<file path="config.mk">
export PLATFORM = asap7
export DESIGN_NAME = shift_arbiter
export DESIGN_NICKNAME = d
export VERILOG_FILES = /design/src/rtl/shift_arbiter.sv
export SDC_FILE = /design/constraint.sdc
export NUM_CORES = 1
export LEC_CHECK = 0
export BUFFER_PORTS_ARGS = -buffer_cell BUFx3_ASAP7_75t_R
export CAP_MARGIN = 0
export CELL_PAD_IN_SITES_DETAIL_PLACEMENT = 0
export CELL_PAD_IN_SITES_GLOBAL_PLACEMENT = 1
export CORE_MARGIN = 2
export CORE_UTILIZATION = 37
export CORNER = WC
export CTS_BUF_LIST = BUFx2_ASAP7_75t_R
export DETAILED_ROUTE_END_ITERATION = 12
export GPL_TIMING_DRIVEN = 0
export PLACE_DENSITY = 0.85
export SETUP_SLACK_MARGIN = 5.0
export SYNTH_ARGS = -nofsm -noshare
export SYNTH_HDL_FRONTEND = slang
export SYNTH_SLANG_ARGS = --single-unit
export TNS_END_PERCENT = 1
</file>
<file path="constraint.sdc">
# times in ps, capacitances in fF
create_clock -name clk -period 520 [get_ports clk]
set_input_delay 26 -clock clk [delete_from_list [all_inputs] [get_ports clk]]
set_output_delay 26 -clock clk [all_outputs]
set_load 2 [all_outputs]
</file>
<file path="src/rtl/shift_arbiter.sv">
// shift_arbiter: shares one SLL barrel-shifter instance between two
// valid/ready requesters. It grants one requester, registers its operands,
// drives the shifter for exactly one cycle, captures the result and holds it
// on a tagged response channel until the consumer accepts it.
//
// Build option: define SHIFT_ARB_FIXED_PRIO_EN to make requester 0 always
// win a tie (last_grant is still tracked but unused). Without the macro,
// ties are resolved round-robin.

module shift_arbiter #(
  parameter int          DATA_W   = 32,
  parameter logic [5:0]  SLL_CODE = 6'b000010,
  parameter int          CNT_W    = 16
) (
  input  logic              clk,
  input  logic              reset,
  input  logic              req0_valid,
  output logic              req0_ready,
  input  logic [DATA_W-1:0] req0_a,
  input  logic [DATA_W-1:0] req0_b,
  input  logic              req1_valid,
  output logic              req1_ready,
  input  logic [DATA_W-1:0] req1_a,
  input  logic [DATA_W-1:0] req1_b,
  output logic [DATA_W-1:0] sh_dataA,
  output logic [DATA_W-1:0] sh_dataB,
  output logic [5:0]        sh_Signal,
  input  logic [DATA_W-1:0] sh_dataOut,
  output logic              rsp_valid,
  input  logic              rsp_ready,
  output logic [DATA_W-1:0] rsp_data,
  output logic              rsp_id,
  output logic              busy,
  output logic [CNT_W-1:0]  ops_done
);

  typedef enum logic [1:0] {
    IDLE  = 2'd0,
    ISSUE = 2'd1,
    RESP  = 2'd2
  } state_t;

  state_t              state;
  logic                last_grant;

  logic                gnt_any;
  logic                gnt_id;
  logic [DATA_W-1:0]   sel_a;
  logic [DATA_W-1:0]   sel_b;

  logic [DATA_W-1:0]   opa_p0;
  logic [DATA_W-1:0]   opb_p0;
  logic                id_p0;

  logic [DATA_W-1:0]   sh_a_p0;
  logic [DATA_W-1:0]   sh_b_p0;
  logic [5:0]          sh_sig_p0;

  logic [DATA_W-1:0]   rsp_data_p1;
  logic                vld_p1;
  logic                busy_q;
  logic [CNT_W-1:0]    ops_done_q;

  // Tie-break between two simultaneous requests.
  function automatic logic pick_on_tie(input logic last);
`ifdef SHIFT_ARB_FIXED_PRIO_EN
    pick_on_tie = 1'b0;
`else
    pick_on_tie = ~last;
`endif
  endfunction

  // Wrapping increment of the completed-operation counter.
  function automatic logic [CNT_W-1:0] cnt_inc(input logic [CNT_W-1:0] cnt);
    cnt_inc = cnt + CNT_W'(1);
  endfunction

  // Grant decision: only in IDLE and never while reset is being applied,
  // so a handshake can never be taken and then discarded by reset.
  always_comb begin
    gnt_any = 1'b0;
    gnt_id  = 1'b0;
    if (state == IDLE && reset) begin
      if (req0_valid && req1_valid) begin
        gnt_any = 1'b1;
        gnt_id  = pick_on_tie(last_grant);
      end else if (req0_valid) begin
        gnt_any = 1'b1;
        gnt_id  = 1'b0;
      end else if (req1_valid) begin
        gnt_any = 1'b1;
        gnt_id  = 1'b1;
      end
    end
  end

  assign req0_ready = gnt_any & ~gnt_id;
  assign req1_ready = gnt_any &  gnt_id;
  assign sel_a      = gnt_id ? req1_a : req0_a;
  assign sel_b      = gnt_id ? req1_b : req0_b;

  // Arbitration FSM with operand capture, shifter drive and response hold.
  always_ff @(posedge clk) begin
    if (!reset) begin
      state       <= IDLE;
      last_grant  <= 1'b1;
      opa_p0      <= '0;
      opb_p0      <= '0;
      id_p0       <= 1'b0;
      sh_a_p0     <= '0;
      sh_b_p0     <= '0;
      sh_sig_p0   <= 6'b0;
      rsp_data_p1 <= '0;
      vld_p1      <= 1'b0;
      busy_q      <= 1'b0;
      ops_done_q  <= '0;
    end else begin
      case (state)
        // Stage p0: grant edge, operands and requester tag captured.
        IDLE: begin
          if (gnt_any) begin
            opa_p0     <= sel_a;
            opb_p0     <= sel_b;
            id_p0      <= gnt_id;
            last_grant <= gnt_id;
            sh_a_p0    <= sel_a;
            sh_b_p0    <= sel_b;
            sh_sig_p0  <= SLL_CODE;
            busy_q     <= 1'b1;
            state      <= ISSUE;
          end
        end
        // Stage p1: shifter result captured, shifter inputs parked at zero.
        ISSUE: begin
          rsp_data_p1 <= sh_dataOut;
          vld_p1      <= 1'b1;
          sh_a_p0     <= '0;
          sh_b_p0     <= '0;
          sh_sig_p0   <= 6'b0;
          state       <= RESP;
        end
        // Response held until the consumer takes it.
        RESP: begin
          if (rsp_ready) begin
            vld_p1     <= 1'b0;
            busy_q     <= 1'b0;
            ops_done_q <= cnt_inc(ops_done_q);
            state      <= IDLE;
          end
        end
        default: begin
          vld_p1    <= 1'b0;
          busy_q    <= 1'b0;
          sh_a_p0   <= '0;
          sh_b_p0   <= '0;
          sh_sig_p0 <= 6'b0;
          state     <= IDLE;
        end
      endcase
    end
  end

  // The registered shifter drive equals the operand registers during ISSUE
  // and zero elsewhere, so the shared shifter stays quiet between operations.
  assign sh_dataA  = sh_a_p0;
  assign sh_dataB  = sh_b_p0;
  assign sh_Signal = sh_sig_p0;

  assign rsp_valid = vld_p1;
  assign rsp_data  = rsp_data_p1;
  assign rsp_id    = id_p0;
  assign busy      = busy_q;
  assign ops_done  = ops_done_q;

endmodule

</file>
# Yosys cells after proc, flatten, opt, wreduce, memory -nomap -nowiden
# Index checks and enable logic that the tools add are counted.
# totals
output_inout_bits	123
inputBits	165
ff_bits	124
# classes
n_addsub	1
n_mux	22
n_reduce_logical	9
eq_ne	4
bitwise_logic	7
# op_table
cell	n
32-bit 2-to-1 mux	4
32-bit case mux with 2 select lines	2
16-bit by 1-bit adder with 16-bit output, second input constant	1
6-bit case mux with 2 select lines	1
2-bit AND reduction	5
1-bit 2-to-1 mux	9
6-bit 2-to-1 mux	1
1-bit case mux with 3 select lines	2
2-bit case mux with 3 select lines	1
1-bit inverter	5
2-bit 2-to-1 mux	2
2-bit != test, second input constant	2
3-bit AND reduction	1
1-bit bitwise AND	2
2-bit by 1-bit == test with 1-bit output, second input constant	1
2-bit == test, second input constant	1
1-bit logical AND	2
2-bit zero test	1

# Longest topological paths before layout
# Gate-level depths: netlist of the first run.
# depth
word_depth	7
ltp_mapped	9
ltp_nobuf	6

# Worst setup path before layout of the first run
# No wires, ideal clock.
# synth_path
path_kind	flip-flop to flip-flop
startpoint	register ops_done_q[1] (netlist: ops_done[1])
endpoint	register ops_done_q[5] (netlist: ops_done[5])
path_buffers	2
slack_ps	104.9
period_less_slack_ps	415.1
stages_incl_launch_ff	8
required_ps	492.4
arrival_ps	387.6
cell_sequence	DFFHQNx1 > OR3x1 > OR5x1 > BUFx6f > OR2x4 > NAND2x1 > OA211x2 > BUFx2
# synth_between
elab_chain_cells	1
# synth_lines
item	line	rtl
start: declaration	62	logic [CNT_W-1:0] ops_done_q;
start signal: assignment	147	ops_done_q <= cnt_inc(ops_done_q);
16-bit by 1-bit adder with 16-bit output	75	cnt_inc = cnt + CNT_W'(1);
# No other way between the ends.
# A chain may end at the register's enable or synchronous reset.

# Final worst setup path of the first run
# layout_path
startpoint	register state[0]
endpoint	register sh_b_p0[8] (netlist: sh_dataB[8])
# layout_between
elab_chain_cells	6
word_cells_on_any_way	11
cone_classes	eq/ne: 2; mux: 5; bitwise: 1; reduce/logical: 3
# layout_lines
item	line	rtl
start: declaration	43	state_t state;
start signal: assignment	105	state <= IDLE;
start signal: assignment	130	state <= ISSUE;
start signal: assignment	140	state <= RESP;
2-bit zero test	83, 118	
1-bit logical AND	83	if (state == IDLE && reset) begin
1-bit 2-to-1 mux	83	
32-bit 2-to-1 mux	100	assign sel_b = gnt_id ? req1_b : req0_b;
32-bit 2-to-1 mux	121	if (gnt_any) begin
32-bit case mux with 2 select lines	118	case (state)
end signal: assignment	127	sh_b_p0 <= sel_b;
end: declaration	56	logic [DATA_W-1:0] sh_b_p0;
# Several ways; a longest one is shown, not always the timed one. The select of a mux whose other input is x is not followed.

==> results of run 1 <==
## cell usage after synthesis (all sizes together)
cell / n / area, um^2
AO21: 67 / 5.86
BUF: 122 / 9.23
AND2: 72 / 6.42
AO211: 1 / 0.233
INV: 123 / 5.39
OR4: 4 / 0.437
OA211: 37 / 4.32
TIELO: 1 / 0.0437
OR2: 5 / 0.583
AND3: 10 / 0.889
AOI21: 1 / 0.117
OAI21: 4 / 0.467
OA21: 2 / 0.204
OR3: 10 / 0.875
AO32: 32 / 3.73
AO222: 32 / 5.60
DFFHQN: 119 / 34.7
OR5: 3 / 0.350
XNOR2: 5 / 0.846
NAND2: 8 / 0.700
NOR2: 2 / 0.175
NAND3: 1 / 0.160
## power breakdown
part           switching, mW  leakage, nW  internal [mW]  total (mW)
combinational         0.0748         1630          0.116       0.192
sequential           0.00496          321          0.238       0.243
clock                 0.0799         30.1         0.0372       0.117
## critical path, stage by stage, from the launching register on
cell and delay [ps]:
DFFHQNx1 98, BUFx2 45, INVx1 28, BUFx4f 46, NOR2x1 26, BUFx2 53, BUFx3 50, AO222x2 65
BUFx2 31, AND2x2 29, BUFx2 27
## metal layers
layer	routed length, um	vias up
M7	0	-
M6	0	0
M5	194	2
M4	437	182
M3	1210	606
M2	993	4241
M1	-	3347
## cell usage in the layout (no fill, tap or decap), drive strengths merged, types with 5 or more instances in the layout
cell and n:
DFFHQN 119, OA211 37, OR2 5, BUF 719, AND3 10, AND2 72, OR3 10, TIELO 5
AO32 32, XNOR2 5, NAND2 8, INV 133, AO21 67, AO222 32
## timing repair
action,in CTS,in global routing
setup buffers,2,2
hold buffers,218,72
hold endpoints to repair,98,28
resized for setup,0,5
pin swaps,0,1
setup endpoints to repair,1,13
## path summary, 6_finish.rpt
path,slack (ps),start,cells past startpoint,to
min reg2reg,96,ops_done[14],2,ops_done[15]
max,21,state[0],10,sh_dataB[8]
max reg2reg,21,state[0],10,sh_dataB[8]
min,18,req1_b[16],5,sh_dataB[16]
## final cells by class
class / instances / area [um^2]
clock buffers: 21 / 1.53
fillers: 1090 / 81.8
plain buffers: 122 / 9.32
inverters: 123 / 5.39
well taps: 108 / 3.15
tie cells: 5 / 0.219
flip-flops and latches: 119 / 34.7
clock inverters: 10 / 0.714
repair buffers: 576 / 46.1
multi-input cells: 296 / 32.0
## registers in the layout (all words and copies together) (netlist names)
signal      cells
rsp_data       32
rsp_valid       1
last_grant      1
state           2
sh_dataA       32
sh_dataB       32
sh_Signal       1
busy            1
ops_done       16
rsp_id          1
## logic make-up (layout without fill, tap and decap cells)
kind of cell    Yosys count  count (layout)
buf+inv                 245             852
compound gates          176             176
flops                   119             119
simple gates            115             115
xor+xnor                  5               5
other cells               1               5
==> results.toml, run 1 <==
[global_route]
use_m4_pct = 6.60
overflow = 0
grt_use_m2_pct = 18.0
grt_use_m3_pct = 15.9
grt_pass1_wl_um = 4100
grt_usage_pct = 9.02
grt_max_degree = 17
grt_pass1_vias = 7535
busiest_layer = "M2"

[setup_path]
arrival_ps = 621
worstSetupPathType = "reg -> reg"
cp_max_fo = 10
end_kind = "flip-flop"
cp.required_ps = 642
start_kind = "flip-flop"

[sta]
max_slew_margin_pct = 72.2
finalSetupViolations = 0
setup_tns_ps = 0
period_needed_ps = 499
max_clock_freq_mhz = 2000
fin_ws_ps = 21.2
worst_pin_slew_ps = 88.8
skew_ps = 11.4
rsz0062_at_grt = "false"
hold_viol = 0
finalCritPeriodShare_pct = 95.9
whs_ps = 18.2
slew_viol_final = 0

[die]
start_util_pct = 37.8
io_pins = 288
die_h_um = 18.8
die-area_um2 = 354
row_count = 54
die_w_um = 18.8
core-area_um2 = 215

[yosys]
syn_inst = 661
synth_seq_cells = 119
synthDistinctLibCells = 31
synthSimpleGateAreaFrac_pct = 13.0
synth_warnings = 1
synthXorXnorAreaFrac_pct = 1.04
synthAdderAreaFrac_pct = 0
synth_comb_area_leader = "compound AO/OA/AOI/OAI gates"
synth_compound_area_share_pct = 25.2
synth_area_um2 = 81.3
syn_avg_cell_area_um2 = 0.123
ys_seq_area_share_pct = 42.7

[finish]
utilization_pct = 61.9
diodes = 0
layout-drive-gt1-share_pct = 69.5
design_area_um2 = 133
area_growth_pct = 63.7
final_cells = 1380
final_net_count = 1425

[route]
wl_um = 2840
avgViaCountPerCell = 6.07
drc = 0
postRouteAntennaNets = 0
num_vias = 8378
wl_per_cell_um = 2.06
drt-pass1-iter-count = 4
first_iter_violations = 150

[min_path]
hp-class = "in -> reg"

[power]
power_density_nw_per_um2 = 4150
p_total_mw = 0.552
irDropWorstVdd_uv = 1410
power.leakage_nw = 1980

[run_status]
status = "finished clean"

[placed_design]
dpl-instance-area_um2 = 109
place_congestion = 0.553
io_buffer_count = 282
placed_cells = 1055
place_ws_ps = 75.5
dp_hpwl_um = 2050

[clock_network]
cts.sinks = 119
clk_pin_slew_worst_paths_ps = 53
cts_buffer_depth = 2
cts_root_buffer = "BUFx2"
cts_buffers = 17
clk_latency_ps = 122
h-tree-depth = 4
cts_tree = "built"

[flow_run]
drv_cap = 0
Note: power is estimated with default switching activity, not from simulation.
==> inputs of run 2 (changes only) <==
--- a/config.mk
+++ b/config.mk
@@ -5,7 +5,7 @@
 export SDC_FILE = /design/constraint.sdc
 export NUM_CORES = 1
 export LEC_CHECK = 0
-export BUFFER_PORTS_ARGS = -buffer_cell BUFx3_ASAP7_75t_R
+export BUFFER_PORTS_ARGS = -buffer_cell BUFx2_ASAP7_75t_R
 export CAP_MARGIN = 0
 export CELL_PAD_IN_SITES_DETAIL_PLACEMENT = 0
 export CELL_PAD_IN_SITES_GLOBAL_PLACEMENT = 1
==> results.toml, run 2 (synthesized netlist as in run 1, its figures left out) <==
[flow_run]
drv_cap = 0

[global_route]
grt_pass1_wl_um = 4120
grt_max_degree = 17
grt_usage_pct = 9.10
grt_pass1_vias = 7560
overflow = 0

[finish]
diodes = 0
area_growth_pct = 59.6
final_cell_mix = "BUFx2, INVx1, DFFHQNx1"
final_common_cell = "BUFx2"
design_area_um2 = 130
final_net_count = 1432
layout-drive-gt1-share_pct = 69.7

[die]
row_count = 54
die_w_um = 18.8
die-area_um2 = 354
start_util_pct = 37.8
die_h_um = 18.8
core-area_um2 = 215
io_pins = 288

[placed_design]
place_ws_ps = 75.8
io_buffer_count = 282
place_congestion = 0.553
dpl-instance-area_um2 = 105
dp_hpwl_um = 2020

[sta]
hold_viol = 0
slew_viol_final = 0
worst_pin_slew_ps = 91.2
finalCritPeriodShare_pct = 94.7
fin_ws_ps = 27.7
setup_tns_ps = 0
max_slew_margin_pct = 71.5
period_needed_ps = 492
skew_ps = 11.6
max_clock_freq_mhz = 2030
rsz0062_at_grt = "false"
whs_ps = 15.5
finalSetupViolations = 0

[route]
m2_length_um = 978
wl_um = 2870
drc = 0
first_iter_violations = 212
avgViaCountPerCell = 6.15
drt-pass1-iter-count = 4
postRouteAntennaNets = 0
wl_m3_um = 1240
dr_wl_m4_um = 466
wl_per_cell_um = 2.07
num_vias = 8532

[setup_path]
crit_buf_inv = 6
cp_max_fo = 10
cpMostUsedCell = "BUFx2"
arrival_ps = 618
rrSetupSlack_ps = 28
cpPeakStageDelay_ps = 101
cp_cell_sequence = "BUFx2 > INVx1 > BUFx3 > NOR2x1 > BUFx2 > BUFx2 > AO222x2 > BUFx2 > AND2x2"
critPathTopFamily = "buffers and inverters"
setup.worst_path.start = "state[0]"
cp_slowest_cell = "DFFHQNx1"
worstSetupPathType = "reg -> reg"
start_kind = "flip-flop"
cp.required_ps = 646
end_kind = "flip-flop"
regToRegStartpoint = "state[0]"

[min_path]
worstHoldStart = "req1_b[9]"
hp-class = "in -> reg"

[clock_network]
h-tree-depth = 4
cts_buffer_depth = 2
cts.sinks = 119
cts_tree = "built"
cts_buffers = 17
cts_root_buffer = "BUFx2"
clk_latency_ps = 127
clk_pin_slew_worst_paths_ps = 57

[run_status]
status = "finished clean"

[power]
p_total_mw = 0.553
power_density_nw_per_um2 = 4260
power.leakage_nw = 1800
irDropWorstVdd_uv = 1390
run 2: changes by cell type in the layout (fill, tap and decap cells not counted), moves of 2 or more:
cell	previous run	this run
INVx3	2	5
BUFx2	427	714
INVx2	6	3
INVx5	1	4
INVx6	0	2
BUFx3	286	2
run 2: layout make-up:
class / instances / area [um^2]
sequential: 119 / 34.7
tap: 108 / 3.15
fill: 1119 / 85.1
clock buffer: 17 / 1.24
inverter: 123 / 5.39
timing repair buffer: 584 / 42.6
buffer: 121 / 9.24
tie: 5 / 0.219
clock inverter: 15 / 1.30
multi-input combinational: 296 / 32.0
run 2: per-stage QoR:
step                instances  utilization [%]
CTS                      1312             57.8
global placement         1055             48.9
global route             1388             60.4
floorplan                 665                -
detailed placement       1055             48.9
finish                   1388             60.4
run 2: routing by layer:
metal,track usage (%),share of wire (%)
M7,0,0.28
M6,0,0
M5,3.87,6.1
M4,6.72,16
M3,16.3,43
M2,18.2,34
run 2: path summary, 6_finish.rpt:
path                  endpoint  depth (start not counted)
hold reg to reg   ops_done[15]                          2
setup / recovery  sh_dataB[13]                          9
setup reg to reg  sh_dataB[13]                          9
hold / removal     sh_dataB[9]                          5
run 2: power by group:
group	internal (mW)	switching, mW	leakage [nW]
registers	0.238	0.00488	321
clock network	0.0381	0.0911	36.9
logic	0.105	0.0747	1440
run 2: tightest hold or removal path, delay by kind of cell:
kind / cells / cell delay, ps
AOI/OAI and AO/OA: 1 / 42
buffers and inverters: 3 / 76
and+or+nand+nor: 1 / 27
run 2: repair_timing:
| item | 4_1_cts | 5_1_grt |
|---|---|---|
| resized for setup | 0 | 4 |
| hold buffers | 221 | 77 |
| pin swaps | 1 | 0 |
| setup buffers | 4 | 0 |
| endpoints found under the setup margin | 2 | 2 |
| hold endpoints to repair | 100 | 40 |
==> inputs of run 3 (changes only) <==
--- a/config.mk
+++ b/config.mk
@@ -5,18 +5,19 @@
 export SDC_FILE = /design/constraint.sdc
 export NUM_CORES = 1
 export LEC_CHECK = 0
+export ABC_AREA = 1
 export BUFFER_PORTS_ARGS = -buffer_cell BUFx2_ASAP7_75t_R
 export CAP_MARGIN = 0
 export CELL_PAD_IN_SITES_DETAIL_PLACEMENT = 0
 export CELL_PAD_IN_SITES_GLOBAL_PLACEMENT = 1
 export CORE_MARGIN = 2
-export CORE_UTILIZATION = 37
+export CORE_UTILIZATION = 38
 export CORNER = WC
 export CTS_BUF_LIST = BUFx2_ASAP7_75t_R
 export DETAILED_ROUTE_END_ITERATION = 12
 export GPL_TIMING_DRIVEN = 0
-export PLACE_DENSITY = 0.85
-export SETUP_SLACK_MARGIN = 5.0
+export PLACE_DENSITY = 0.84
+export SETUP_SLACK_MARGIN = 30.0
 export SYNTH_ARGS = -nofsm -noshare
 export SYNTH_HDL_FRONTEND = slang
 export SYNTH_SLANG_ARGS = --single-unit
==> results.toml, run 3 <==
[run_status]
status = "finished clean"

[global_route]
grt_usage_pct = 8.88
overflow = 0
grt_pass1_vias = 7970
grt_max_degree = 17
grt_pass1_wl_um = 4190

[yosys]
syn_avg_cell_area_um2 = 0.124
async_flop_share_pct = 0
ys_seq_area_share_pct = 39.1
synth_commonest_cells = "INVx1, DFFHQNx1, NAND2x1"
syn_inst = 714
synthDistinctLibCells = 28
synth_warnings = 1
synth_area_leaders = "DFFHQNx1, AOI21x1, NAND2x1"
synth_area_leader_cell = "DFFHQNx1"
synthMostInstantiatedCell = "INVx1"
synth_ff_type = "DFFHQNx1"
synth_area_um2 = 88.8
post-synth-top-area-fraction_pct = 39.1
synth_seq_cells = 119

[sta]
worst_pin_slew_ps = 110
period_needed_ps = 482
max_slew_margin_pct = 65.8
fin_ws_ps = 37.6
setup_tns_ps = 0
slew_viol_final = 0
max_clock_freq_mhz = 2070
hold_viol = 0
skew_ps = 10.2
finalCritPeriodShare_pct = 92.8
rsz0062_at_grt = "true"
finalSetupViolations = 0

[die]
die-area_um2 = 372
core-area_um2 = 230
row_count = 56
die_w_um = 19.3
start_util_pct = 38.6
die_h_um = 19.3
io_pins = 288

[min_path]
hp-class = "in -> reg"

[route]
wl_m3_um = 1500
dr_wl_m4_um = 448
wl_per_cell_um = 1.93
highest_layer = "M5"
first_iter_violations = 168
postRouteAntennaNets = 0
drt-pass1-iter-count = 4
num_vias = 9666
m2_length_um = 1080
wl_um = 3210
drc = 0
avgViaCountPerCell = 5.80

[placed_design]
dp_hpwl_um = 2060
place_congestion = 0.550
place_ws_ps = 92.7
io_buffer_count = 282

[power]
power_density_nw_per_um2 = 3800
clock_power_share_pct = 22.1
pwr-share-comb_pct = 36.7
p_sw_mw = 0.195
sw_frac_of_total_pct = 33.4
irDropWorstVdd_uv = 1590
power.leakage_nw = 2050
seqPwrFrac_pct = 41.1
power.internal_mw = 0.387

[setup_path]
end_kind = "flip-flop"
cp_slowest_cell = "DFFHQNx1"
cpMostUsedCell = "BUFx2"
cpPeakStageDelay_ps = 94
crit_buf_inv = 6
arrival_ps = 589
cp_max_fo = 10
critPathTopFamily = "buffers and inverters"
cp_cell_sequence = "AND2x4 > BUFx2 > OA21x2 > INVx1 > NAND2x1 > BUFx4f > BUFx6f > AOI22x1 > BUFx2 > AOI21x1 > BUFx2"
cp.required_ps = 627
worstSetupPathType = "reg -> reg"
start_kind = "flip-flop"

[clock_network]
cts.sinks = 119
cts_buffers = 17
clk_latency_ps = 126
h-tree-depth = 4
clk_pin_slew_worst_paths_ps = 55
cts_tree = "built"
cts_root_buffer = "BUFx2"
cts_buffer_depth = 2

[finish]
final_common_cell = "BUFx2"
final_cell_mix = "BUFx2, INVx1, DFFHQNx1"
multiInputGateArea_um2 = 42.9
fill_cells = 1122
seqCellArea_um2 = 34.7
diodes = 0
layout-drive-gt1-share_pct = 65.3
area_growth_pct = 73.2
final_net_count = 1707

[flow_run]
drv_cap = 0
-- run 3: cell types whose count changed in the layout (fill, tap and decap cells not counted), sizes merged, moves of 33 or more --
cell and change:
OA211 -36, BUF +155, AND2 -60, AOI21 +77, AO21 -63, OAI21 +33
NAND2 +76, OA21 +68
-- run 3: kinds of logic (layout without fill, tap and decap cells) --
group           Yosys count  count (layout)  synth area share, %
compound gates          215             215                 27.8
buf+inv                 182            1018                 12.5
flops                   119             119                 39.1
other cells               1               5               0.0493
simple gates            197             197                 20.5
-- run 3: worst paths after layout --
kind / depth (start not counted) / slack, ps / end / from
hold reg to reg: 1 / 86 / ops_done[10] / ops_done[10]
hold / removal: 5 / 18 / state[0] / req1_valid
setup / recovery: 11 / 38 / sh_dataB[5] / state[0]
setup reg to reg: 11 / 38 / sh_dataB[5] / state[0]
-- run 3: metal layers --
layer | vias to the layer above | global-route usage, %
M1 | 3937 | -
M2 | 4890 | 17.9
M3 | 672 | 16.3
M4 | 167 | 6.37
M5 | 0 | 3.31
M6 | 0 | 0
M7 | - | 0
-- run 3: cell type report --
class                      count  share of cell area (%)
buffer                        55                    3.65
clock buffer                  17                   0.806
clock inverter                14                   0.948
inverter                     127                    3.65
multi-input combinational    412                    27.9
sequential                   119                    22.6
tap                          112                    2.12
tie                            5                   0.142
timing repair buffer         805                    38.2
-- run 3: through the flow --
| stage | power, mW | cell area [um^2] | instances | hold slack (ps) | utilization, % |
|---|---|---|---|---|---|
| 2_1_floorplan | 0.352 | 88.9 | 718 | 36.3 | - |
| 3_3_place_gp | 0.399 | 113 | 1112 | 64.7 | 49.0 |
| 3_5_place_dp | 0.399 | 113 | 1112 | 65.0 | 49.0 |
| 4_1_cts | 0.550 | 133 | 1382 | -80.2 | 57.7 |
| 5_1_grt | 0.604 | 154 | 1666 | 2.85 | 66.8 |
| 6_report | 0.584 | 154 | 1666 | 17.7 | 66.8 |
-- run 3: power by group through the flow --
| stage | sequential (mW) | combinational (mW) | clock [mW] |
|---|---|---|---|
| 2_1_floorplan | 0.249 | 0.103 | 0 |
| 3_3_place_gp | 0.249 | 0.150 | 0 |
| 3_5_place_dp | 0.250 | 0.150 | 0 |
| 4_1_cts | 0.240 | 0.178 | 0.131 |
| 5_1_grt | 0.241 | 0.224 | 0.139 |
| 6_report | 0.240 | 0.214 | 0.129 |
-- run 3: worst register-to-register path, stage by stage, from the launching register on --
cell,delay [ps]
DFFHQNx1,94
AND2x4,38
BUFx2,41
OA21x2,37
INVx1,18
NAND2x1,25
BUFx4f,51
BUFx6f,47
AOI22x1,23
BUFx2,38
AOI21x1,18
BUFx2,34
-- run 3: what timing repair did --
action,CTS,global route
setup buffers,6,7
gates resized for setup,2,5
endpoints found under the hold margin,106,91
endpoints found under the setup margin,2,4
hold buffers,233,277
gates cloned,0,0
pin swaps,2,2
